This run uses the ASAP7 PDK with modified .lib files. The gates' delay, capacitance and power values were changed, so the results differ from those of the original ASAP7. The other PDK files (.lef, .gds, wire RC) are unchanged.

$ cat src/rtl/llm_req_arbiter_pkg.sv
// Shared definitions for the tag-lookup front-end arbiter.
//   llm_arb_state_e      : issue-register state (idle / offering to the pipe)
//   LLM_ARB_NUM_REQ      : default requester count
//   LLM_ARB_MAX_INFLIGHT : default number of pipeline lookup credits
package llm_req_arbiter_pkg;

  typedef enum logic {
    ARB_IDLE,
    ARB_OFFER
  } llm_arb_state_e;

  localparam int LLM_ARB_NUM_REQ      = 4;
  localparam int LLM_ARB_MAX_INFLIGHT = 8;

endpackage

$ cat src/rtl/llm_prio_rr_pick.sv
// Combinational priority picker with round-robin tie-break.
// The highest priority among valid requesters wins; among equal-priority
// requesters, the first index at or after ptr (wrapping) wins.
// Ports:
//   valid [NUM_REQ]         : per-requester valid
//   prio  [NUM_REQ*PRIO_W]  : packed priorities, requester i in slice i
//   ptr   [IDX_W]           : round-robin start index
//   grant [NUM_REQ]         : one-hot winner (all zero when nothing valid)
//   idx   [IDX_W]           : winner index (0 when nothing valid)
module llm_prio_rr_pick
  import llm_req_arbiter_pkg::*;
#(
  parameter int  NUM_REQ = LLM_ARB_NUM_REQ,
  parameter int  PRIO_W  = 3,
  localparam int IDX_W   = $clog2(NUM_REQ)
) (
  input  logic [NUM_REQ-1:0]        valid,
  input  logic [NUM_REQ*PRIO_W-1:0] prio,
  input  logic [IDX_W-1:0]          ptr,
  output logic [NUM_REQ-1:0]        grant,
  output logic [IDX_W-1:0]          idx
);

  logic [PRIO_W-1:0] max_prio;
  logic              found;

  // An all-zero max is safe: a valid requester at priority 0 still matches it.
  always_comb begin
    max_prio = '0;
    for (int i = 0; i < NUM_REQ; i++) begin
      if (valid[i] && (prio[i*PRIO_W +: PRIO_W] > max_prio)) begin
        max_prio = prio[i*PRIO_W +: PRIO_W];
      end
    end
  end

  always_comb begin
    int j;
    j     = 0;
    found = 1'b0;
    grant = '0;
    idx   = '0;
    for (int k = 0; k < NUM_REQ; k++) begin
      j = int'(ptr) + k;
      if (j >= NUM_REQ) j = j - NUM_REQ;
      if (!found && valid[j] && (prio[j*PRIO_W +: PRIO_W] == max_prio)) begin
        found    = 1'b1;
        grant[j] = 1'b1;
        idx      = IDX_W'(j);
      end
    end
  end

endmodule

$ cat src/rtl/llm_req_arbiter.sv
// Front-end scheduler for the tag-lookup pipeline. Arbitrates NUM_REQ
// requesters onto one registered issue port (priority + round-robin), and
// bounds in-flight lookups with a credit counter.
// Optional build macro LLM_ARB_AGING_EN: per-requester age counters promote a
// requester waiting AGE_THRESH cycles to the maximum priority.
// Ports:
//   clk, rst_n                       : clock, async active-low reset
//   req_valid/req_ready              : per-requester handshake (ready = capture)
//   req_addr/req_prio/req_txn_id     : packed per-requester payload
//   pipe_valid/pipe_ready            : issue handshake
//   pipe_addr/prio/txn_id/src        : issued payload and winning index
//   cpl_valid                        : pipeline returns one credit
//   credit_cnt                       : free credits
//   err_credit                       : sticky credit-overflow error
module llm_req_arbiter
  import llm_req_arbiter_pkg::*;
#(
  parameter int NUM_REQ      = LLM_ARB_NUM_REQ,
  parameter int ADDR_W       = 64,
  parameter int PRIO_W       = 3,
  parameter int TXN_W        = 16,
  parameter int MAX_INFLIGHT = LLM_ARB_MAX_INFLIGHT,
  parameter int AGE_THRESH   = 15
) (
  input  logic                               clk,
  input  logic                               rst_n,
  input  logic [NUM_REQ-1:0]                 req_valid,
  output logic [NUM_REQ-1:0]                 req_ready,
  input  logic [NUM_REQ*ADDR_W-1:0]          req_addr,
  input  logic [NUM_REQ*PRIO_W-1:0]          req_prio,
  input  logic [NUM_REQ*TXN_W-1:0]           req_txn_id,
  output logic                               pipe_valid,
  input  logic                               pipe_ready,
  output logic [ADDR_W-1:0]                  pipe_addr,
  output logic [PRIO_W-1:0]                  pipe_prio,
  output logic [TXN_W-1:0]                   pipe_txn_id,
  output logic [$clog2(NUM_REQ)-1:0]         pipe_src,
  input  logic                               cpl_valid,
  output logic [$clog2(MAX_INFLIGHT+1)-1:0]  credit_cnt,
  output logic                               err_credit
);

  localparam int IDX_W = $clog2(NUM_REQ);
  localparam int CNT_W = $clog2(MAX_INFLIGHT+1);
  localparam logic [CNT_W-1:0] CREDIT_MAX = CNT_W'(MAX_INFLIGHT);

  llm_arb_state_e              state, state_nxt;
  logic [IDX_W-1:0]            rr_ptr;
  logic [IDX_W-1:0]            win_idx;
  logic [NUM_REQ-1:0]          win_grant;
  logic [NUM_REQ*PRIO_W-1:0]   eff_prio;
  logic                        cap;
  logic                        cpl_ok;
  logic [CNT_W-1:0]            credit_q;
  logic                        err_q;
  logic [ADDR_W-1:0]           addr_p1;
  logic [PRIO_W-1:0]           prio_p1;
  logic [TXN_W-1:0]            txn_p1;
  logic [IDX_W-1:0]            src_p1;

`ifdef LLM_ARB_AGING_EN
  localparam int AGE_W = $clog2(AGE_THRESH+1);
  localparam logic [AGE_W-1:0] AGE_MAX = AGE_W'(AGE_THRESH);

  logic [AGE_W-1:0] age_q [NUM_REQ];

  function automatic logic [AGE_W-1:0] age_sat_inc(input logic [AGE_W-1:0] a);
    return (a >= AGE_MAX) ? a : a + 1'b1;
  endfunction

  // A requester ages only while it is asking and not being captured.
  always_ff @(posedge clk or negedge rst_n) begin
    if (!rst_n) begin
      for (int i = 0; i < NUM_REQ; i++) age_q[i] <= '0;
    end else begin
      for (int i = 0; i < NUM_REQ; i++) begin
        if (!req_valid[i] || req_ready[i]) age_q[i] <= '0;
        else                               age_q[i] <= age_sat_inc(age_q[i]);
      end
    end
  end

  always_comb begin
    eff_prio = req_prio;
    for (int i = 0; i < NUM_REQ; i++) begin
      if (age_q[i] == AGE_MAX) eff_prio[i*PRIO_W +: PRIO_W] = '1;
    end
  end
`else
  logic unused_age_cfg;
  assign unused_age_cfg = (AGE_THRESH != 0);
  assign eff_prio       = req_prio;
`endif

  llm_prio_rr_pick #(
    .NUM_REQ (NUM_REQ),
    .PRIO_W  (PRIO_W)
  ) u_pick (
    .valid (req_valid),
    .prio  (eff_prio),
    .ptr   (rr_ptr),
    .grant (win_grant),
    .idx   (win_idx)
  );

  // A new request may enter the issue register when it is empty or being
  // drained this cycle, and a credit is available.
  assign cap       = ((state == ARB_IDLE) || pipe_ready) && (credit_q != '0) && (|req_valid);
  assign req_ready = cap ? win_grant : '0;
  assign cpl_ok    = cpl_valid && (credit_q != CREDIT_MAX);

  always_comb begin
    state_nxt = state;
    case (state)
      ARB_IDLE:  if (cap) state_nxt = ARB_OFFER;
      ARB_OFFER: if (pipe_ready && !cap) state_nxt = ARB_IDLE;
    endcase
  end

  always_ff @(posedge clk or negedge rst_n) begin
    if (!rst_n) begin
      state    <= ARB_IDLE;
      rr_ptr   <= '0;
      credit_q <= CREDIT_MAX;
      err_q    <= 1'b0;
    end else begin
      state <= state_nxt;
      if (cap) rr_ptr <= (int'(win_idx) == NUM_REQ-1) ? '0 : win_idx + 1'b1;
      if (cap && !cpl_ok)      credit_q <= credit_q - 1'b1;
      else if (!cap && cpl_ok) credit_q <= credit_q + 1'b1;
      if (cpl_valid && (credit_q == CREDIT_MAX)) err_q <= 1'b1;
    end
  end

  // Stage p1: registered issue payload, held until accepted by the pipe.
  always_ff @(posedge clk or negedge rst_n) begin
    if (!rst_n) begin
      addr_p1 <= '0;
      prio_p1 <= '0;
      txn_p1  <= '0;
      src_p1  <= '0;
    end else if (cap) begin
      addr_p1 <= req_addr[int'(win_idx)*ADDR_W +: ADDR_W];
      prio_p1 <= req_prio[int'(win_idx)*PRIO_W +: PRIO_W];
      txn_p1  <= req_txn_id[int'(win_idx)*TXN_W +: TXN_W];
      src_p1  <= win_idx;
    end
  end

  assign pipe_valid  = (state == ARB_OFFER);
  assign pipe_addr   = addr_p1;
  assign pipe_prio   = prio_p1;
  assign pipe_txn_id = txn_p1;
  assign pipe_src    = src_p1;
  assign credit_cnt  = credit_q;
  assign err_credit  = err_q;

endmodule

$ cat config.mk
export PLATFORM = asap7
export DESIGN_NAME = llm_req_arbiter
export DESIGN_NICKNAME = d
export VERILOG_FILES = /design/src/rtl/llm_req_arbiter_pkg.sv /design/src/rtl/llm_prio_rr_pick.sv /design/src/rtl/llm_req_arbiter.sv
export SDC_FILE = /design/constraint.sdc
export NUM_CORES = 1
export LEC_CHECK = 0
export ABC_AREA = 1
export BUFFER_PORTS_ARGS = -buffer_cell BUFx3_ASAP7_75t_R
export CAP_MARGIN = 5
export CORE_MARGIN = 0.5
export CORE_UTILIZATION = 33
export CORNER = TC
export CTS_BUF_LIST = BUFx4_ASAP7_75t_R
export DETAILED_ROUTE_END_ITERATION = 8
export GPL_TIMING_DRIVEN = 0
export PLACE_DENSITY = 0.56
export SYNTH_ARGS = -nofsm -noshare
export SYNTH_HDL_FRONTEND = slang
export SYNTH_SLANG_ARGS = --single-unit
export TC_NLDM_LIB_FILES = /design/modified/asap7sc7p5t_AO_RVT_TT_nldm_211120.lib /design/modified/asap7sc7p5t_INVBUF_RVT_TT_nldm_220122.lib /design/modified/asap7sc7p5t_OA_RVT_TT_nldm_211120.lib /design/modified/asap7sc7p5t_SIMPLE_RVT_TT_nldm_211120.lib /design/modified/asap7sc7p5t_SEQ_RVT_TT_nldm_220123.lib
export TNS_END_PERCENT = 20
$ cat constraint.sdc
# times in ps, capacitances in fF
create_clock -name clk -period 560 [get_ports clk]
set_input_delay 56 -clock clk [delete_from_list [all_inputs] [get_ports clk]]
set_output_delay 56 -clock clk [all_outputs]
set_load 1 [all_outputs]
$ cat asap7_excerpts/config.mk
# Some lines of asap7/config.mk
# The design's config.mk overrides what is set with ?=.
export DONT_USE_CELLS          = *x1p*_ASAP7* *xp*_ASAP7*
export DONT_USE_CELLS          += SDF* ICG*
export PLACE_DENSITY ?= 0.60
export MIN_ROUTING_LAYER       ?= M2
export MIN_CLK_ROUTING_LAYER   ?= M4
export MAX_ROUTING_LAYER       ?= M7
$ cat asap7_excerpts/tech.lef
# Some lines of asap7/lef/asap7_tech_1x_201209.lef
LAYER M2
  TYPE ROUTING ;
  DIRECTION HORIZONTAL ;
  WIDTH 0.018 ;
  PITCH 0.045 0.036 ;
END M2
LAYER M3
  TYPE ROUTING ;
  DIRECTION VERTICAL ;
  PITCH 0.036 ;
  WIDTH 0.018 ;
END M3
LAYER M4
  TYPE ROUTING ;
  DIRECTION HORIZONTAL ;
  PITCH 0.048 ;
  WIDTH 0.024 ;
END M4
LAYER M5
  TYPE ROUTING ;
  DIRECTION VERTICAL ;
  PITCH 0.048 ;
  WIDTH 0.024 ;
END M5
LAYER M6
  TYPE ROUTING ;
  DIRECTION HORIZONTAL ;
  PITCH 0.064 ;
  WIDTH 0.032 ;
END M6
LAYER M7
  TYPE ROUTING ;
  DIRECTION VERTICAL ;
  PITCH 0.064 ;
  WIDTH 0.032 ;
  TYPE ROUTING ;
  DIRECTION VERTICAL ;
END M7
# Some lines of asap7/lef/asap7sc7p5t_28_R_1x_220121a.lef
SITE asap7sc7p5t
  CLASS CORE ;
  SIZE 0.054 BY 0.270 ;
END asap7sc7p5t
$ cat asap7_excerpts/setRC.tcl
# Some lines of asap7/setRC.tcl
# kohm/um and fF/um, for estimates until the routed wires are extracted.
set_layer_rc -layer M2 -resistance 4.62311E-02 -capacitance 1.84542E-01
set_layer_rc -layer M3 -resistance 3.63251E-02 -capacitance 1.53955E-01
set_layer_rc -layer M4 -resistance 2.03083E-02 -capacitance 1.89434E-01
set_layer_rc -layer M5 -resistance 1.93005E-02 -capacitance 1.71593E-01
set_layer_rc -layer M6 -resistance 1.18619E-02 -capacitance 1.76146E-01
set_layer_rc -layer M7 -resistance 1.25311E-02 -capacitance 1.47030E-01
set_wire_rc -signal -resistance 3.23151E-02 -capacitance 1.73323E-01
set_wire_rc -clock -resistance 5.13971E-02 -capacitance 1.44549E-01
$ cat asap7_excerpts/modified/cells.lib
/* Modified .lib (not the original ASAP7 values) */
/* Excerpt of the modified library that the flow read. It holds, for a selection of cell families,
   the type with the most total area after synthesis of run 1. Some cells of the worst setup path
   after layout of run 1 are included. Some of that path's arcs have their delay table, with only
   the index points near the path's slews and loads. Where several tables fit an arc's edges, the
   slowest sets its delay; tables that set no delay on this path are left out. Further tables are
   examples, with their first few index points only. Units and nominal conditions, the same in each
   file, are given once. Other cells, attributes and tables are omitted. */
/* /design/modified/asap7sc7p5t_AO_RVT_TT_nldm_211120.lib (modified) */
library (asap7sc7p5t_AO_RVT_TT_nldm_211120) {
  delay_model : table_lookup;
  capacitive_load_unit (1,ff);
  leakage_power_unit : "1pW";
  time_unit : "1ps";
  voltage_unit : "1V";
  nom_voltage : 0.7;
  lu_table_template (delay_template_7x7_x1) {
    variable_1 : input_net_transition;
    variable_2 : total_output_net_capacitance;
  }
  cell (AO21x1_ASAP7_75t_R) {
    area : 0.08748;
    leakage_power () {
      value : 154.093;
    }
    pin (Y) {
      direction : output;
      function : "(A1 * A2) + (B)";
      max_capacitance : 46.08;
      timing () {
        related_pin : "A1";
        timing_sense : positive_unate;
        timing_type : combinational;
        cell_rise (delay_template_7x7_x1) {
          index_1 ("5, 10");
          index_2 ("0.72, 1.44, 2.88");
          values ( \
            "21.2039, 25.3657, 32.9281", \
            "22.6128, 26.7726, 34.3281" \
          );
        }
      }
    }
    pin (A1) {
      direction : input;
      capacitance : 0.489302;
    }
    pin (A2) {
      direction : input;
      capacitance : 0.501618;
    }
    pin (B) {
      direction : input;
      capacitance : 0.502249;
    }
  }
}
/* /design/modified/asap7sc7p5t_INVBUF_RVT_TT_nldm_220122.lib (modified) */
library (asap7sc7p5t_INVBUF_RVT_TT_nldm_211120) {
  lu_table_template (delay_template_7x7_x1) {
    variable_1 : input_net_transition;
    variable_2 : total_output_net_capacitance;
  }
  cell (BUFx3_ASAP7_75t_R) {
    area : 0.08748;
    leakage_power () {
      value : 208.729;
    }
    pin (Y) {
      direction : output;
      function : "A";
      max_capacitance : 92.16;
    }
    pin (A) {
      direction : input;
      capacitance : 0.541447;
    }
  }
  cell (BUFx4f_ASAP7_75t_R) {
    area : 0.11664;
    pin (Y) {
      direction : output;
      function : "A";
      max_capacitance : 184.32;
      timing () {
        related_pin : "A";
        timing_sense : positive_unate;
        timing_type : combinational;
        cell_fall (delay_template_7x7_x1) {
          index_1 ("10, 20");
          index_2 ("11.52, 23.04");
          values ( \
            "26.1437, 35.3505", \
            "29.5911, 38.7533" \
          );
        }
      }
    }
    pin (A) {
      direction : input;
      capacitance : 0.863603;
    }
  }
  cell (INVx1_ASAP7_75t_R) {
    area : 0.04374;
    leakage_power () {
      value : 38.8807;
    }
    pin (Y) {
      direction : output;
      function : "!A";
      max_capacitance : 46.08;
      timing () {
        related_pin : "A";
        timing_sense : negative_unate;
        timing_type : combinational;
        cell_fall (delay_template_7x7_x1) {
          index_1 ("10, 20");
          index_2 ("0.72, 1.44");
          values ( \
            "5.78477, 7.6197", \
            "7.57958, 10.0307" \
          );
        }
      }
    }
    pin (A) {
      direction : input;
      capacitance : 0.582732;
    }
  }
}
/* /design/modified/asap7sc7p5t_OA_RVT_TT_nldm_211120.lib (modified) */
library (asap7sc7p5t_OA_RVT_TT_nldm_211120) {
  lu_table_template (delay_template_7x7_x1) {
    variable_1 : input_net_transition;
    variable_2 : total_output_net_capacitance;
  }
  power_lut_template (power_template_7x7_x1) {
    variable_1 : input_transition_time;
    variable_2 : total_output_net_capacitance;
  }
  cell (OAI21x1_ASAP7_75t_R) {
    area : 0.11664;
    leakage_power () {
      value : 96.6586;
    }
    pin (Y) {
      direction : output;
      function : "(!A1 * !A2) + (!B)";
      max_capacitance : 46.08;
      timing () {
        related_pin : "B";
        timing_sense : negative_unate;
        timing_type : combinational;
        when : "(!A1 * A2)";
        cell_fall (delay_template_7x7_x1) {
          index_1 ("5, 10, 20");
          index_2 ("1.44, 2.88, 5.76");
          values ( \
            "7.38038, 10.346, 16.199", \
            "8.43657, 11.4323, 17.341", \
            "10.6545, 13.7548, 19.5716" \
          );
        }
      }
      internal_power () {
        related_pin : "B";
        when : "(!A1 * A2)";
        rise_power (power_template_7x7_x1) {
          index_1 ("5, 10, 20");
          index_2 ("0.72, 1.44");
          values ( \
            "0.323015, 0.326485", \
            "0.313606, 0.31989", \
            "0.309518, 0.311354" \
          );
        }
      }
    }
    pin (A1) {
      direction : input;
      capacitance : 1.03453;
    }
    pin (A2) {
      direction : input;
      capacitance : 0.885822;
    }
    pin (B) {
      direction : input;
      capacitance : 1.16314;
    }
  }
}
/* /design/modified/asap7sc7p5t_SIMPLE_RVT_TT_nldm_211120.lib (modified) */
library (asap7sc7p5t_SIMPLE_RVT_TT_nldm_211120) {
  lu_table_template (delay_template_7x7_x1) {
    variable_1 : input_net_transition;
    variable_2 : total_output_net_capacitance;
  }
  power_lut_template (power_template_7x7_x1) {
    variable_1 : input_transition_time;
    variable_2 : total_output_net_capacitance;
  }
  cell (AND3x1_ASAP7_75t_R) {
    area : 0.08748;
    leakage_power () {
      value : 63.4788;
    }
    pin (Y) {
      direction : output;
      function : "(A * B * C)";
      max_capacitance : 46.08;
      timing () {
        related_pin : "A";
        timing_sense : positive_unate;
        timing_type : combinational;
        cell_rise (delay_template_7x7_x1) {
          index_1 ("5, 10");
          index_2 ("0.72, 1.44, 2.88");
          values ( \
            "23.4364, 27.4836, 34.405", \
            "24.8229, 28.9207, 35.7626" \
          );
        }
      }
    }
    pin (A) {
      direction : input;
      capacitance : 0.483599;
    }
    pin (B) {
      direction : input;
      capacitance : 0.453472;
    }
    pin (C) {
      direction : input;
      capacitance : 0.452878;
    }
  }
  cell (NAND2x1_ASAP7_75t_R) {
    area : 0.08748;
    leakage_power () {
      value : 100.359;
    }
    pin (Y) {
      direction : output;
      function : "(!A) + (!B)";
      max_capacitance : 46.08;
      timing () {
        related_pin : "B";
        timing_sense : negative_unate;
        timing_type : combinational;
        cell_fall (delay_template_7x7_x1) {
          index_1 ("10, 20");
          index_2 ("0.72, 1.44");
          values ( \
            "5.4563, 6.88392", \
            "6.84459, 8.7829" \
          );
        }
      }
      internal_power () {
        related_pin : "B";
        rise_power (power_template_7x7_x1) {
          index_1 ("5, 10, 20");
          index_2 ("0.72, 1.44, 2.88");
          values ( \
            "0.219101, 0.227817, 0.234876", \
            "0.210482, 0.21731, 0.225209", \
            "0.201955, 0.20715, 0.215021" \
          );
        }
      }
    }
    pin (A) {
      direction : input;
      capacitance : 1.01989;
    }
    pin (B) {
      direction : input;
      capacitance : 1.02004;
    }
  }
  cell (NOR2x1_ASAP7_75t_R) {
    area : 0.08748;
    leakage_power () {
      value : 47.5964;
    }
    pin (Y) {
      direction : output;
      function : "(!A * !B)";
      max_capacitance : 46.08;
      timing () {
        related_pin : "A";
        timing_sense : negative_unate;
        timing_type : combinational;
        cell_rise (delay_template_7x7_x1) {
          index_1 ("5, 10");
          index_2 ("2.88, 5.76");
          values ( \
            "12.2549, 19.8895", \
            "13.3364, 20.9851" \
          );
        }
      }
      timing () {
        related_pin : "B";
        timing_sense : negative_unate;
        timing_type : combinational;
        cell_rise (delay_template_7x7_x1) {
          index_1 ("5, 10, 20");
          index_2 ("0.72, 1.44, 2.88");
          values ( \
            "5.58955, 7.59077, 11.47", \
            "6.60515, 8.65599, 12.4932", \
            "8.34897, 10.7611, 14.7036" \
          );
        }
      }
    }
    pin (A) {
      direction : input;
      capacitance : 1.13154;
    }
    pin (B) {
      direction : input;
      capacitance : 1.14941;
    }
  }
  cell (NOR3x1_ASAP7_75t_R) {
    area : 0.16038;
    pin (Y) {
      direction : output;
      function : "(!A * !B * !C)";
      max_capacitance : 46.08;
      timing () {
        related_pin : "A";
        timing_sense : negative_unate;
        timing_type : combinational;
        cell_fall (delay_template_7x7_x1) {
          index_1 ("10, 20, 40");
          index_2 ("1.44, 2.88, 5.76");
          values ( \
            "8.65565, 12.0036, 18.5235", \
            "10.9577, 14.3509, 20.7937", \
            "14.309, 18.7086, 25.542" \
          );
        }
      }
    }
    pin (A) {
      direction : input;
      capacitance : 1.4869;
    }
    pin (B) {
      direction : input;
      capacitance : 1.44438;
    }
    pin (C) {
      direction : input;
      capacitance : 1.39578;
    }
  }
  cell (OR2x2_ASAP7_75t_R) {
    area : 0.08748;
    leakage_power () {
      value : 153.19;
    }
    pin (Y) {
      direction : output;
      function : "(A) + (B)";
      max_capacitance : 92.16;
      timing () {
        related_pin : "A";
        timing_sense : positive_unate;
        timing_type : combinational;
        cell_rise (delay_template_7x7_x1) {
          index_1 ("5, 10, 20");
          index_2 ("1.44, 2.88, 5.76");
          values ( \
            "19.9984, 23.645, 30.1682", \
            "21.9053, 25.569, 32.0953", \
            "25.545, 29.1615, 35.685" \
          );
        }
      }
    }
    pin (A) {
      direction : input;
      capacitance : 0.567523;
    }
    pin (B) {
      direction : input;
      capacitance : 0.583256;
    }
  }
  cell (TIEHIx1_ASAP7_75t_R) {
    area : 0.04374;
    leakage_power () {
      value : 0.63132;
    }
    pin (H) {
      direction : output;
      function : "1";
    }
  }
  cell (XOR2x2_ASAP7_75t_R) {
    area : 0.16038;
    leakage_power () {
      value : 145.97;
    }
    pin (Y) {
      direction : output;
      function : "(A * !B) + (!A * B)";
      max_capacitance : 92.16;
      timing () {
        related_pin : "A";
        timing_sense : positive_unate;
        timing_type : combinational;
        when : "!B";
        cell_rise (delay_template_7x7_x1) {
          index_1 ("5, 10, 20");
          index_2 ("1.44, 2.88");
          values ( \
            "18.5898, 21.7426", \
            "19.5633, 22.7139", \
            "21.3684, 24.5043" \
          );
        }
      }
    }
    pin (A) {
      direction : input;
      capacitance : 0.865587;
    }
    pin (B) {
      direction : input;
      capacitance : 0.913709;
    }
  }
}
/* /design/modified/asap7sc7p5t_SEQ_RVT_TT_nldm_220123.lib (modified) */
library (asap7sc7p5t_SEQ_RVT_TT_nldm_220123) {
  lu_table_template (delay_template_7x7) {
    variable_1 : input_net_transition;
    variable_2 : total_output_net_capacitance;
  }
  power_lut_template (passive_power_template_7x1) {
    variable_1 : input_transition_time;
  }
  cell (DFFASRHQNx1_ASAP7_75t_R) {
    area : 0.37908;
    leakage_power () {
      value : 173.133;
    }
    pin (QN) {
      direction : output;
      function : "IQN";
      max_capacitance : 46.08;
      timing () {
        related_pin : "CLK";
        timing_sense : non_unate;
        timing_type : rising_edge;
        cell_rise (delay_template_7x7) {
          index_1 ("5, 10, 20");
          index_2 ("0.72, 1.44, 2.88");
          values ( \
            "35.9002, 39.5308, 45.5011", \
            "37.1075, 40.7369, 46.7113", \
            "39.4563, 43.0978, 49.0657" \
          );
        }
      }
    }
    pin (CLK) {
      direction : input;
      capacitance : 0.541592;
      internal_power () {
        when : "(!D * !RESETN * !SETN * !QN)";
        rise_power (passive_power_template_7x1) {
          index_1 ("5, 10, 20");
          values ( \
            "0.317747, 0.314289, 0.308481" \
          );
        }
      }
    }
    pin (D) {
      direction : input;
      capacitance : 0.657164;
    }
    pin (RESETN) {
      direction : input;
      capacitance : 0.865554;
    }
    pin (SETN) {
      direction : input;
      capacitance : 1.26296;
    }
    ff (IQN,IQNN) {
      clear : "!SETN";
      clocked_on : "CLK";
      next_state : "!D";
      preset : "!RESETN";
    }
  }
}
The following results are with the modified .lib, not the original.
# Cells and area after synthesis of run 1, for the excerpt's cell types
[synth_cells_by_type] cell_type="DFFASRHQNx1" n=93 area_um2=35.254
[synth_cells_by_type] cell_type="NAND2x1" n=344 area_um2=30.093
[synth_cells_by_type] cell_type="OAI21x1" n=231 area_um2=26.944
[synth_cells_by_type] cell_type="INVx1" n=484 area_um2=21.170
[synth_cells_by_type] cell_type="NOR2x1" n=124 area_um2=10.848
[synth_cells_by_type] cell_type="AO21x1" n=36 area_um2=3.149
[synth_cells_by_type] cell_type="BUFx3" n=29 area_um2=2.537
[synth_cells_by_type] cell_type="XOR2x2" n=6 area_um2=0.962
[synth_cells_by_type] cell_type="BUFx4f" n=7 area_um2=0.816
[synth_cells_by_type] cell_type="NOR3x1" n=1 area_um2=0.160
[synth_cells_by_type] cell_type="AND3x1" n=1 area_um2=0.087
[synth_cells_by_type] cell_type="OR2x2" n=1 area_um2=0.087
[synth_cells_by_type] cell_type="TIEHIx1" n=1 area_um2=0.044
[synth_cells_by_type] cell_type="other types (12)" n=210 area_um2=26.506
[synth_cells_by_type] cell_type="all cells" n=1568 area_um2=158.660

# Slew, load and delay along the final worst setup path of run 1
# Loads are pin plus wire capacitance. Wire resistance can move a delay away from a plain table lookup.
[layout_path_start] path_type="input to output" input_arrival_ps=56.0
[layout_path_arcs] cell_type="BUFx3" pins="A->Y" edges="fall->fall" wire_delay_in_ps=0.0 input_slew_ps=0.1 load_cap_fF=5.96 cell_delay_ps=19.6 t_out_ps=75.6
[layout_path_arcs] cell_type="NAND2x1" pins="B->Y" edges="fall->rise" wire_delay_in_ps=1.1 input_slew_ps=18.3 load_cap_fF=3.01 cell_delay_ps=15.0 t_out_ps=91.7
[layout_path_arcs] cell_type="NOR2x1" pins="B->Y" edges="rise->fall" wire_delay_in_ps=0.2 input_slew_ps=22.6 load_cap_fF=1.25 cell_delay_ps=9.9 t_out_ps=101.8
[layout_path_arcs] cell_type="NOR2x1" pins="B->Y" edges="fall->rise" wire_delay_in_ps=0.1 input_slew_ps=10.0 load_cap_fF=0.96 cell_delay_ps=7.3 t_out_ps=109.2
[layout_path_arcs] cell_type="OAI21x1" pins="A2->Y" edges="rise->fall" wire_delay_in_ps=0.1 input_slew_ps=9.0 load_cap_fF=5.65 cell_delay_ps=16.2 t_out_ps=125.4
[layout_path_arcs] cell_type="NAND2x1" pins="B->Y" edges="fall->rise" wire_delay_in_ps=0.3 input_slew_ps=29.2 load_cap_fF=1.79 cell_delay_ps=14.1 t_out_ps=139.8
[layout_path_arcs] cell_type="OAI21x1" pins="B->Y" edges="rise->fall" wire_delay_in_ps=0.1 input_slew_ps=16.1 load_cap_fF=2.90 cell_delay_ps=12.7 t_out_ps=152.6
[layout_path_arcs] cell_type="OAI21x1" pins="A2->Y" edges="fall->rise" wire_delay_in_ps=0.3 input_slew_ps=19.5 load_cap_fF=1.72 cell_delay_ps=12.9 t_out_ps=165.8
[layout_path_arcs] cell_type="INVx1" pins="A->Y" edges="rise->fall" wire_delay_in_ps=0.1 input_slew_ps=18.0 load_cap_fF=1.07 cell_delay_ps=8.3 t_out_ps=174.2
[layout_path_arcs] cell_type="NAND2x1" pins="A->Y" edges="fall->rise" wire_delay_in_ps=0.1 input_slew_ps=9.0 load_cap_fF=4.19 cell_delay_ps=17.1 t_out_ps=191.4
[layout_path_arcs] cell_type="NAND3x1" pins="A->Y" edges="rise->fall" wire_delay_in_ps=0.2 input_slew_ps=29.7 load_cap_fF=1.23 cell_delay_ps=9.4 t_out_ps=201.1
[layout_path_arcs] cell_type="NAND2x1" pins="B->Y" edges="fall->rise" wire_delay_in_ps=0.1 input_slew_ps=11.8 load_cap_fF=3.14 cell_delay_ps=13.7 t_out_ps=214.9
[layout_path_arcs] cell_type="(+5 left out)"
[layout_path_arcs] cell_type="NAND2x1" pins="B->Y" edges="rise->fall" wire_delay_in_ps=0.2 input_slew_ps=11.7 load_cap_fF=1.18 cell_delay_ps=6.6 t_out_ps=287.7
[layout_path_arcs] cell_type="NAND2x1" pins="B->Y" edges="fall->rise" wire_delay_in_ps=0.1 input_slew_ps=8.9 load_cap_fF=2.50 cell_delay_ps=11.2 t_out_ps=299.0
[layout_path_arcs] cell_type="INVx1" pins="A->Y" edges="rise->fall" wire_delay_in_ps=0.5 input_slew_ps=19.6 load_cap_fF=1.15 cell_delay_ps=8.9 t_out_ps=308.4
[layout_path_arcs] cell_type="NOR2x1" pins="A->Y" edges="fall->rise" wire_delay_in_ps=0.0 input_slew_ps=9.5 load_cap_fF=4.73 cell_delay_ps=17.8 t_out_ps=326.3
[layout_path_arcs] cell_type="NOR3x1" pins="A->Y" edges="rise->fall" wire_delay_in_ps=0.5 input_slew_ps=31.6 load_cap_fF=2.20 cell_delay_ps=14.9 t_out_ps=341.7
[layout_path_arcs] cell_type="NAND3x1" pins="A->Y" edges="fall->rise" wire_delay_in_ps=0.2 input_slew_ps=18.3 load_cap_fF=2.30 cell_delay_ps=13.9 t_out_ps=355.8
[layout_path_arcs] cell_type="NAND2x2" pins="B->Y" edges="rise->fall" wire_delay_in_ps=0.3 input_slew_ps=22.7 load_cap_fF=7.06 cell_delay_ps=13.1 t_out_ps=369.1
[layout_path_arcs] cell_type="BUFx6f" pins="A->Y" edges="fall->fall" wire_delay_in_ps=1.9 input_slew_ps=20.3 load_cap_fF=10.03 cell_delay_ps=24.1 t_out_ps=395.1
[layout_path_arcs] cell_type="BUFx4f" pins="A->Y" edges="fall->fall" wire_delay_in_ps=1.8 input_slew_ps=17.9 load_cap_fF=15.82 cell_delay_ps=31.3 t_out_ps=428.2
[layout_path_arcs] cell_type="NAND2x2" pins="B->Y" edges="fall->rise" wire_delay_in_ps=1.7 input_slew_ps=32.4 load_cap_fF=5.12 cell_delay_ps=17.0 t_out_ps=447.0
[layout_path_arcs] cell_type="NOR2x1" pins="B->Y" edges="rise->fall" wire_delay_in_ps=1.0 input_slew_ps=25.9 load_cap_fF=1.12 cell_delay_ps=9.9 t_out_ps=457.9
[layout_path_arcs] cell_type="BUFx3" pins="A->Y" edges="fall->fall" wire_delay_in_ps=0.2 input_slew_ps=17.9 load_cap_fF=1.34 cell_delay_ps=20.0 t_out_ps=478.0
[layout_capture] arrival_time_ps=478.2 t_required_ps=504.0 path_slack_ps=25.8

The following results are with the modified .lib, not the original.
==> results of run 1 <==
==> what timing repair did <==
item / CTS / global route
endpoints found under the hold margin: 16 / 0
pin swaps: 0 / 0
setup endpoints to repair: 1 / 2
resized for setup: 1 / 4
hold buffers: 1 / 0
==> worst min-delay path by stage <==
stage                                      endpoint  slack, ps  cells past startpoint
after detailed placement    pipe_src[0]$_DFFE_PN0P_         39                      1
after floorplan           credit_cnt[3]$_DFFE_PN1P_         37                      0
after global routing      pipe_addr[33]$_DFFE_PN0P_          3                      5
after CTS                 pipe_addr[41]$_DFFE_PN0P_          5                      5
after global placement      pipe_src[0]$_DFFE_PN0P_         39                      1
final                     pipe_addr[21]$_DFFE_PN0P_         10                      5
==> metal layers <==
| metal | GRT usage | vias up |
|---|---|---|
| M1 | - | 5483 |
| M2 | 0.241 | 6908 |
| M3 | 0.205 | 757 |
| M4 | 0.0323 | 326 |
| M5 | 0.0482 | 0 |
| M6 | 0 | 0 |
| M7 | 0 | - |
==> cells by family after synthesis <==
family          share of synthesized area
buf+inv                             0.193
simple gates                        0.382
compound gates                      0.197
flops                               0.222
xor+xnor                          0.00607
other cells                      0.000276
==> registers in the layout, indices dropped and copies added (netlist names) <==
register / flops
credit_cnt: 4
err_credit: 1
pipe_addr: 64
pipe_prio: 3
pipe_src: 2
pipe_txn_id: 16
pipe_valid: 1
rr_ptr: 2
==> stage by stage <==
step | area, sq um | util | instances
finish | 207 | 0.433 | 2269
global route | 207 | 0.433 | 2269
CTS | 207 | 0.433 | 2269
detailed placement | 205 | 0.430 | 2252
global placement | 205 | 0.428 | 2250
floorplan | 163 | - | 1660
==> power groups by stage <==
| stage | Sequential (mW) | Clock (mW) | Combinational (mW) |
|---|---|---|---|
| CTS | 0.484 | 0.118 | 2.27 |
| finish | 0.483 | 0.114 | 2.25 |
| detailed placement | 0.492 | 0 | 2.26 |
| global route | 0.489 | 0.125 | 2.38 |
| global placement | 0.492 | 0 | 2.25 |
| floorplan | 0.485 | 0 | 1.83 |
==> layout make-up <==
type,instances,area [sq um]
plain buffers,79,7.35
clock buffers,9,0.919
clock inverters,7,0.598
fillers,2712,271
inverters,520,23.3
multi-input cells,875,92.8
flip-flops and latches,93,35.3
well taps,162,4.72
tie cells,93,4.07
repair buffers,431,38.2
==> cells in the final DEF (no fill, tap or decap) <==
master / n
NAND3x1: 108
BUFx4: 9
BUFx6f: 11
BUFx16f: 2
AO21x1: 36
AND3x1: 1
NAND2x2: 8
INVx4: 2
OAI22x1: 1
INVx3: 2
INVx5: 1
BUFx2: 31
DFFASRHQNx1: 93
NAND3x2: 1
OA21x2: 3
OR2x2: 1
OAI21x1: 231
OR3x1: 1
BUFx4f: 8
INVx8: 1
NOR2x2: 4
TIEHIx1: 93
AO32x1: 6
XOR2x2: 6
INVx2: 37
INVx1: 484
NOR2x1: 124
BUFx3: 458
NAND2x1: 343
NOR3x1: 1
==> critical path, delay by kind of cell <==
kind | cells | cell delay [ps]
simple gates | 17 | 211
buf+inv | 7 | 135
compound gates | 5 | 63
==> impl_results.md, run 1 <==
* Status: complete, no violations
* Worst-Margin Slew at roughly 80 ps
* Clk slew on worst S/H paths at approximately 32 ps
* Reg2reg start: rr_ptr[1]$_DFFE_PN0P_
* Antenna cell count at 0
* Max-slew violation count at 0
* Max stage delay on crit path at ~31 ps
* Total GRT Usage at 0.107
* Internal power at 1.26 mW
* Iteration-0 DRC Markers at about 150
* Final Cycle Share at 0.954
* Max Cap Viol at 0
* Clock Tree Root: BUFx4
* Layout area overhead at 30.6%
* Hold Fails Final Rpt at 0
* Synth top area cells: DFFASRHQNx1 (22%), NAND2x1 (19%), OAI21x1 (17%)
* Slowest CP cell: BUFx4f
* Io pins at approximately 440
* H-tree depth at 3
* Leading area contributor after synthesis: DFFASRHQNx1
* PnR worst setup slack at between 20 and 30 ps
* Switch share at 0.557
* Placer Congestion at about 0.57
* Clock Path Buffers at 2
* Reg2reg path depth at 20
* Pwr Density at 13700 nW/um^2
* Largest net degree at the start of global routing at 39
* Share of the synthesized area in the top cell type at 0.222
* Logic pwr share at 0.790
* Startpoint types: input port
* Critical-path maximum fanout at 10
* Mapped Area at between 150 and 200 sq um
* Distinct cells, synth at 25
* Crit path time final at approximately 530 ps
* Die Area at around 530 sq um
* Top Metal Used: M5
* Via count at around 13000
* Port buffer count at 428
* Worst Hold Launch: req_addr[21]
* Total power at 2.84 mW
* TritonCTS Sinks at just over 90
* Post-CTS Setup Bufs at 0
* Worst reg2reg endpoint: pipe_addr[6]$_DFFE_PN0P_
* # setup viols final at 0
* Hold_ws at 9.78 ps
* Sw power at between 1.5 and 2 mW
* Initial Util at 0.332
* CP endpoint kind: output pin
* CTS Buf Count at 9
* Grt ovf at 0
* Mapped Avg Cell Area at a little over 0.1 sq um
* Worst setup path category: input port to output pin
* Slew margin rel. at 0.751
* Sequential share of power at 0.170
* Min-delay worst type: input port to flop
* Layout Nets at approximately 2400
* M3 WL at between 2000 and 2500 microns
* Clock power share at 0.040
* CTS tree: built
* Post-Place Setup Slack at 20.6 ps
* Most used cell along the critical path: NAND2x1
* CP endpoint: req_ready[1]
* Detailed placement HPWL at around 3800 microns
* Core area at about 480 sq um
* Synth Instances at 1568
* Critical path arrival at about 480 ps
* Setup TNS at 0 ps
* Skew-Pair Late Insertion Delay at roughly 67 ps
* Vias per cell at roughly 6
* Clock skew at 5.48 ps
* RSZ-0062 raised after global routing: false
* Vias in the first global route at ~13000
* Most common cell in the netlist: INVx1
* Leak at roughly 140 nW
* Setup crit start: req_prio[1]
* Routed length per instance at around 2.0 microns
* Global-route wire length before repair at between 7000 and 8000 microns
* DR WL M4 at 412 microns
* Die X at around 23 microns
* Synth cell count leaders: INVx1 (484), NAND2x1 (344), OAI21x1 (231), NOR2x1 (124), NAND3x1 (108)
* Sequential share of the synthesized area at 0.222
* R2R setup slack at 140 ps
* Die Y at 22.9 microns
* Layout cell share with drive strength beyond 1 at 0.278
* DRC at 0
* Register bit total from synthesis at between 90 and 100
* Synth Flop Type: DFFASRHQNx1
* M2 WL at 1780 microns
* YS warnings at 1
* Post-detailed-route count of antenna-violating nets at 0
* Worst vdd ir at about 0.0051 V
* # rows at 81
* Synth async-reset ratio at 1.00
* Final wirelength at 4630 microns
* WP data required at around 500 ps
* DRT Pass-1 Iters at 3
* Fmax at 1.87 GHz
(Power assumes the default switching activity.)
==> run 2, diff against run 1 <==
- PLACE_DENSITY: 0.56 -> 0.57
- SYNTH_HIERARCHICAL: default -> 1
- SYNTH_MINIMUM_KEEP_SIZE: default -> 0
The following results are with the modified .lib, not the original.
==> run 2 against run 1 <==
Compared with the run above:
- cell count decreased by 18%
- register-to-register slack worse by 100 ps
- maximum frequency up 1.9%
- sequential power is 4% lower
- global-route usage increased by 1.1 points
- worst hold slack better by 0.90 ps
- non-clock buffer count rose by 14
- synthesized cell count down 26%
- area after synthesis fell by 13%
- clock-buffer cell count is the same
- largest cell class unchanged
==> impl_results.md, run 2 <==
* Skew-Pair Late Insertion Delay at slightly below 70 ps
* M3 WL at between 2000 and 2500 microns
* Combinational family with the most area after synthesis: compound AO/OA/AOI/OAI gates
* Clock skew at 6.17 ps
* Reg2reg path depth at 21
* H-tree depth at 3
* Worst-Margin Slew at around 100 ps
* Adder-Cell Fraction of Synth Area at 0.00148
* Initial Util at 0.335
* Pwr Density at between 10000 and 15000 nW/um^2
* Clock Path Buffers at 2
* # rows at between 70 and 80
* Layout area overhead at 35.4%
* Io pins at ~440
* Max FFs per register at 64
* Slowest CP cell: DFFASRHQNx1
* Synth async-reset ratio at 1.00
* Vias in the first global route at 11834
* Worst reg2reg endpoint: pipe_addr[30]$_DFFE_PN0P_
* Port buffer count at around 430
* Total power at roughly 2.7 mW
* DRC at 0
* CP Cell Sequence: INVx1 -> BUFx2 -> BUFx2 -> NOR2x1 -> AO221x1 -> INVx1 -> AO32x1 -> INVx1 -> NAND3x1 -> NAND3x1 -> NOR2x2 -> NOR2x2 -> BUFx12f -> NAND3x1 -> NAND3x1 -> INVx1 -> BUFx2 -> BUFx2 -> AO21x1 -> OAI22x1 -> OAI21x1
* Via count at between 10000 and 15000
* Vias per cell at 6.80
* Slew margin rel. at 0.680
* CP endpoint: pipe_addr[30]$_DFFE_PN0P_
* Reg2reg start: rr_ptr[0]$_DFFE_PN0P_
* Most frequent cells in the layout: BUFx3 (452), INVx1 (150), OAI21x1 (147)
* Core area at around 400 sq um
* Synth top area cells: DFFASRHQNx1 (26%), OAI21x1 (12%), NAND2x1 (9.2%)
* Xor-xnor portion of the synthesized cell area at 0.00592
* CTS Buf Count at 9
* Final Cycle Share at 0.936
* Worst vdd ir at 0.00398 V
* Fmax at roughly 1.9 GHz
* Total GRT Usage at 0.118
* TritonCTS Sinks at between 90 and 100
* DRT Pass-1 Iters at 3
* Global-route wire length before repair at 6670 microns
* Detailed placement HPWL at between 3000 and 4000 microns
* Max-slew violation count at 0
* RSZ-0062 raised after global routing: false
* Leading area contributor after synthesis: DFFASRHQNx1
* Area fraction in and, or, nand and nor cells after synthesis at 0.294
* Crit path time final at 524 ps
* # setup viols final at 0
* Commonest non-fill, non-tap cell in the layout: BUFx3
* Buf/Inv on CP at 9
* Clock Tree Root: BUFx4
* WP depth at 21
* Register bit total from synthesis at 93
* Synth cell count leaders: INVx1 (149), OAI21x1 (147), NAND2x1 (145), AO21x1 (118), AND2x2 (107)
* WP data required at 614 ps
* Synth Flop Type: DFFASRHQNx1
* Compound-Gate Fraction of Synth Area at 0.333
* Iteration-0 DRC Markers at ~220
* Placer Congestion at 0.571
* Post-CTS Resized at 0
* PnR worst setup slack at about 36 ps
* Die Area at approximately 460 sq um
* Layout Nets at a little over 2000
* Critical-path maximum fanout at 10
* CTS tree: built
* Worst Hold Launch: pipe_ready
* Fillers at around 2300
* Post-Place Setup Slack at -4.71 ps
* Die Y at around 21 microns
* R2R setup slack at roughly 36 ps
* Mapped Area at 138 sq um
* Worst setup path category: flop to flop
* Layout cell share with drive strength beyond 1 at 0.424
* Min-delay worst type: input port to flop
* Core Util, Final at 0.453
* Clk slew on worst S/H paths at about 31 ps
* Share of the synthesized area in the top cell type at 0.255
* Final wirelength at 4540 microns
* M2 WL at about 1700 microns
* Largest net degree at the start of global routing at 40
* Mapped Avg Cell Area at 0.119 sq um
* Startpoint types: flop
* Reg area at 35.3 sq um
* Die X at roughly 21 microns
* Most common cell in the netlist: INVx1
* Status: complete, no violations
* Distinct cells, synth at 33
* Max stage delay on crit path at 49 ps
* Leak at roughly 130 nW
* Area of the multi-input gates at 87.7 sq um
* CP endpoint kind: flop
* Post-Place Cells at 1842
* Hold Fails Final Rpt at 0
* Antenna cell count at 0
* Setup crit start: rr_ptr[0]$_DFFE_PN0P_
* Critical path arrival at ~580 ps
* Sequential share of the synthesized area at 0.255
* Synth Instances at ~1200
* DR WL M4 at 484 microns
* Top cell family by delay on the critical path: buffers and inverters
* Post-detailed-route count of antenna-violating nets at 0
* Grt ovf at 0
* Layout Cells excl Fill at 1859
* Routed length per instance at around 2.4 microns
* YS warnings at 33
* Max Cap Viol at 0
## run 2: through the flow
step / area [sq um] / hold WS [ps] / setup TNS (ps)
global placement: 184 / 39.0 / -6.32
finish: 187 / 10.7 / 0
detailed placement: 185 / 39.5 / -9.33
global route: 187 / 5.40 / 0
CTS: 187 / 0.0665 / 0
floorplan: 142 / 37.3 / 0
## run 2: timing repair
item,4_1_cts,5_1_grt
endpoints found under the hold margin,0,5
hold buffers,0,1
setup buffers,0,0
## run 2: power breakdown
group	internal (mW)	switching, mW	leakage (nW)	total (mW)
clock network	0.0305	0.0807	1.59	0.111
logic	0.956	1.18	118	2.14
registers	0.417	0.0468	9.96	0.464
total	1.40	1.31	129	2.71
## run 2: cell families (layout without fill, tap and decap cells)
| kind of cell | after synthesis | count (layout) |
|---|---|---|
| AOI/OAI and AO/OA | 405 | 405 |
| xor gates and xnor gates | 5 | 5 |
| adders and majority gates | 1 | 1 |
| buffers and inverters | 247 | 700 |
| DFF | 93 | 93 |
| other | 1 | 93 |
| and+or+nand+nor | 412 | 412 |
## run 2: cell type report
cell class,instances,share of cell area
multi-input cells,823,0.469
repair buffers,437,0.207
flip-flops and latches,93,0.189
plain buffers,87,0.0422
inverters,160,0.0384
well taps,150,0.0234
tie cells,93,0.0218
clock buffers,9,0.00492
clock inverters,7,0.00422
## run 2: worst min-delay path by stage
stage                                           end  slack (ps)  cells past startpoint
after floorplan               rr_ptr[0]$_DFFE_PN0P_          37                      1
after global placement        rr_ptr[0]$_DFFE_PN0P_          39                      1
after detailed placement      rr_ptr[0]$_DFFE_PN0P_          39                      1
after CTS                 pipe_addr[15]$_DFFE_PN0P_        0.07                      1
after global routing           pipe_valid$_DFF_PN0_           5                      4
final                          pipe_valid$_DFF_PN0_          11                      4
## run 2: routing by layer
metal  up-vias  track usage  part of all wire
M2        6738        0.268              0.37
M7           -            0                 0
M1        4789            -                 -
M3         827        0.228              0.46
M4         282       0.0388              0.11
M5           2       0.0419             0.062
M6           0            0           0.00022
## run 2: tightest hold or removal path, cell delays in order
cell	delay, ps
BUFx3	11
INVx1	4
NAND2x1	13
NAND2x1	7
==> run 3, diff against run 2 <==
--- a/config.mk
+++ b/config.mk
@@ -10,4 +10,6 @@
 export CAP_MARGIN = 5
+export CELL_PAD_IN_SITES_DETAIL_PLACEMENT = 0
+export CELL_PAD_IN_SITES_GLOBAL_PLACEMENT = 2
 export CORE_MARGIN = 0.5
-export CORE_UTILIZATION = 33
+export CORE_UTILIZATION = 30
 export CORNER = TC
@@ -16,3 +18,4 @@
 export GPL_TIMING_DRIVEN = 0
-export PLACE_DENSITY = 0.57
+export PLACE_DENSITY = 0.81
+export SLEW_MARGIN = 25
 export SYNTH_ARGS = -nofsm -noshare
--- a/constraint.sdc
+++ b/constraint.sdc
@@ -4,2 +4,2 @@
 set_output_delay 56 -clock clk [all_outputs]
-set_load 1 [all_outputs]
+set_load 2 [all_outputs]
The following results are with the modified .lib, not the original.
==> run 3 against run 2 <==
Compared with the run above:
- first-iteration DRC count fell by 3.7%
- core utilization fell by 4.4 points
- sequential share of layout area barely moved
- cell count rose by 0.43%
- clock-buffer cell count did not move
- critical path type unchanged
==> impl_results.md, run 3 (synthesized netlist as in run 2, its figures left out) <==
* Slowest CP cell: AO221x1
* Layout Nets at 2045
* Buf/Inv on CP at 9
* # setup viols final at 0
* Fillers at approximately 2500
* Max FFs per register at 64
* Critical path arrival at ~580 ps
* Skew-Pair Late Insertion Delay at between 60 and 70 ps
* Top cell family by delay on the critical path: buffers and inverters
* Layout area overhead at 35.3%
* Die X at roughly 22 microns
* Status: complete, no violations
* Clk slew on worst S/H paths at approximately 33 ps
* Pwr Density at approximately 15000 nW/um^2
* Layout cell share with drive strength beyond 1 at 0.423
* Post-detailed-route count of antenna-violating nets at 0
* Via count at about 12000
* Max Cap Viol at 0
* Leak at 129 nW
* Largest net degree at the start of global routing at 38
* Routed length per instance at between 2 and 2.5 microns
* H-tree depth at 3
* CP endpoint kind: flop
* CTS tree: built
* Fmax at approximately 1.9 GHz
* Post-CTS Resized at 0
* Slew margin rel. at 0.682
* Io pins at about 440
* Port buffer count at between 400 and 500
* WP data required at slightly above 600 ps
* Hold Fails Final Rpt at 0
* # rows at slightly below 80
* Antenna cell count at 0
* Clock Path Buffers at 2
* Final Cycle Share at 0.940
* Hold_ws at approximately 11 ps
* Worst setup path category: flop to flop
* Total power at between 2 and 3 mW
* Die Area at roughly 500 sq um
* Global-route wire length before repair at 6860 microns
* CTS Buf Count at 9
* Core area at ~460 sq um
* Worst vdd ir at ~0.0047 V
* Die Y at between 20 and 25 microns
* CP Cell Sequence: INVx1 -> BUFx2 -> BUFx2 -> NOR2x1 -> AO221x1 -> INVx1 -> AO32x1 -> INVx1 -> NAND3x1 -> NAND3x1 -> NOR2x2 -> NOR2x2 -> BUFx12f -> NAND3x1 -> NAND3x1 -> INVx1 -> BUFx2 -> BUFx2 -> AO21x1 -> OAI22x1 -> OAI21x1
* Total GRT Usage at 0.111
* Area of the multi-input gates at 87.7 sq um
* Min-delay worst type: input port to flop
* Crit path time final at ~530 ps
* Commonest non-fill, non-tap cell in the layout: BUFx3
* Worst-Margin Slew at just over 100 ps
* Core Util, Final at 0.409
* Final wirelength at approximately 4700 microns
* Vias per cell at about 6.7
* Iteration-0 DRC Markers at ~210
* Vias in the first global route at 12073
* Cts hold-fix bufs at 0
* Max stage delay on crit path at roughly 48 ps
* Most frequent cells in the layout: BUFx3 (451), INVx1 (151), OAI21x1 (147)
* Startpoint types: flop
* Clock skew at 6.64 ps
* DRC at 0
* DRT Pass-1 Iters at 4
* Initial Util at 0.303
* Placer Congestion at around 0.57
* Post-CTS Setup Bufs at 0
* Clock Tree Root: BUFx4
* Reg area at between 30 and 40 sq um
* Grt ovf at 0
* Detailed placement HPWL at ~3800 microns
* TritonCTS Sinks at between 90 and 100
* RSZ-0062 raised after global routing: false
* Critical-path maximum fanout at 10
* Max-slew violation count at 0
[run 3: per-layer routing]
layer | global-route usage | up-vias | wire length, microns
M3 | 0.208 | 718 | 2090
M2 | 0.251 | 6665 | 1810
M5 | 0.0483 | 0 | 328
M4 | 0.0383 | 279 | 425
M1 | - | 4789 | -
M6 | 0 | 0 | 0
M7 | 0 | - | 0
[run 3: layout make-up]
cell class,instances,share of cell area
tie cells,93,0.0218
flip-flops and latches,93,0.189
plain buffers,87,0.0422
multi-input cells,823,0.469
clock inverters,7,0.00258
clock buffers,9,0.00492
repair buffers,437,0.207
well taps,158,0.0247
inverters,160,0.0384
[run 3: path summary, 6_finish.rpt]
check / end / slack [ps] / depth (start not counted) / from
min in group asynchronous: pipe_addr[15]$_DFFE_PN0P_ / 18 / 2 / rst_n
min: pipe_valid$_DFF_PN0_ / 11 / 4 / pipe_ready
max: pipe_addr[25]$_DFFE_PN0P_ / 33 / 21 / rr_ptr[0]$_DFFE_PN0P_
max in group asynchronous: pipe_addr[62]$_DFFE_PN0P_ / 455 / 3 / rst_n
max reg2reg: pipe_addr[25]$_DFFE_PN0P_ / 33 / 21 / rr_ptr[0]$_DFFE_PN0P_
min reg2reg: rr_ptr[0]$_DFFE_PN0P_ / 37 / 1 / rr_ptr[0]$_DFFE_PN0P_
[run 3: worst min-delay path, delay by kind of cell]
kind                   cells  cell delay, ps
buffers and inverters      2              17
AND/OR/NAND/NOR            2              20
[run 3: power by group]
| part | switching [mW] | total, mW | internal (mW) |
|---|---|---|---|
| Sequential | 0.0464 | 0.464 | 0.417 |
| Clock | 0.0785 | 0.107 | 0.0288 |
| Combinational | 1.22 | 2.18 | 0.957 |
[run 3: per-stage QoR]
step	instance area (sq um)	setup slack (ps)	instances	TNS, ps
after global placement	185	-3.24	1848	-15.0
after global routing	187	9.94	1867	0
final	187	33.4	1867	0
after CTS	187	30.9	1866	0
after detailed placement	185	-5.13	1850	-25.2
after floorplan	142	76.1	1256	0
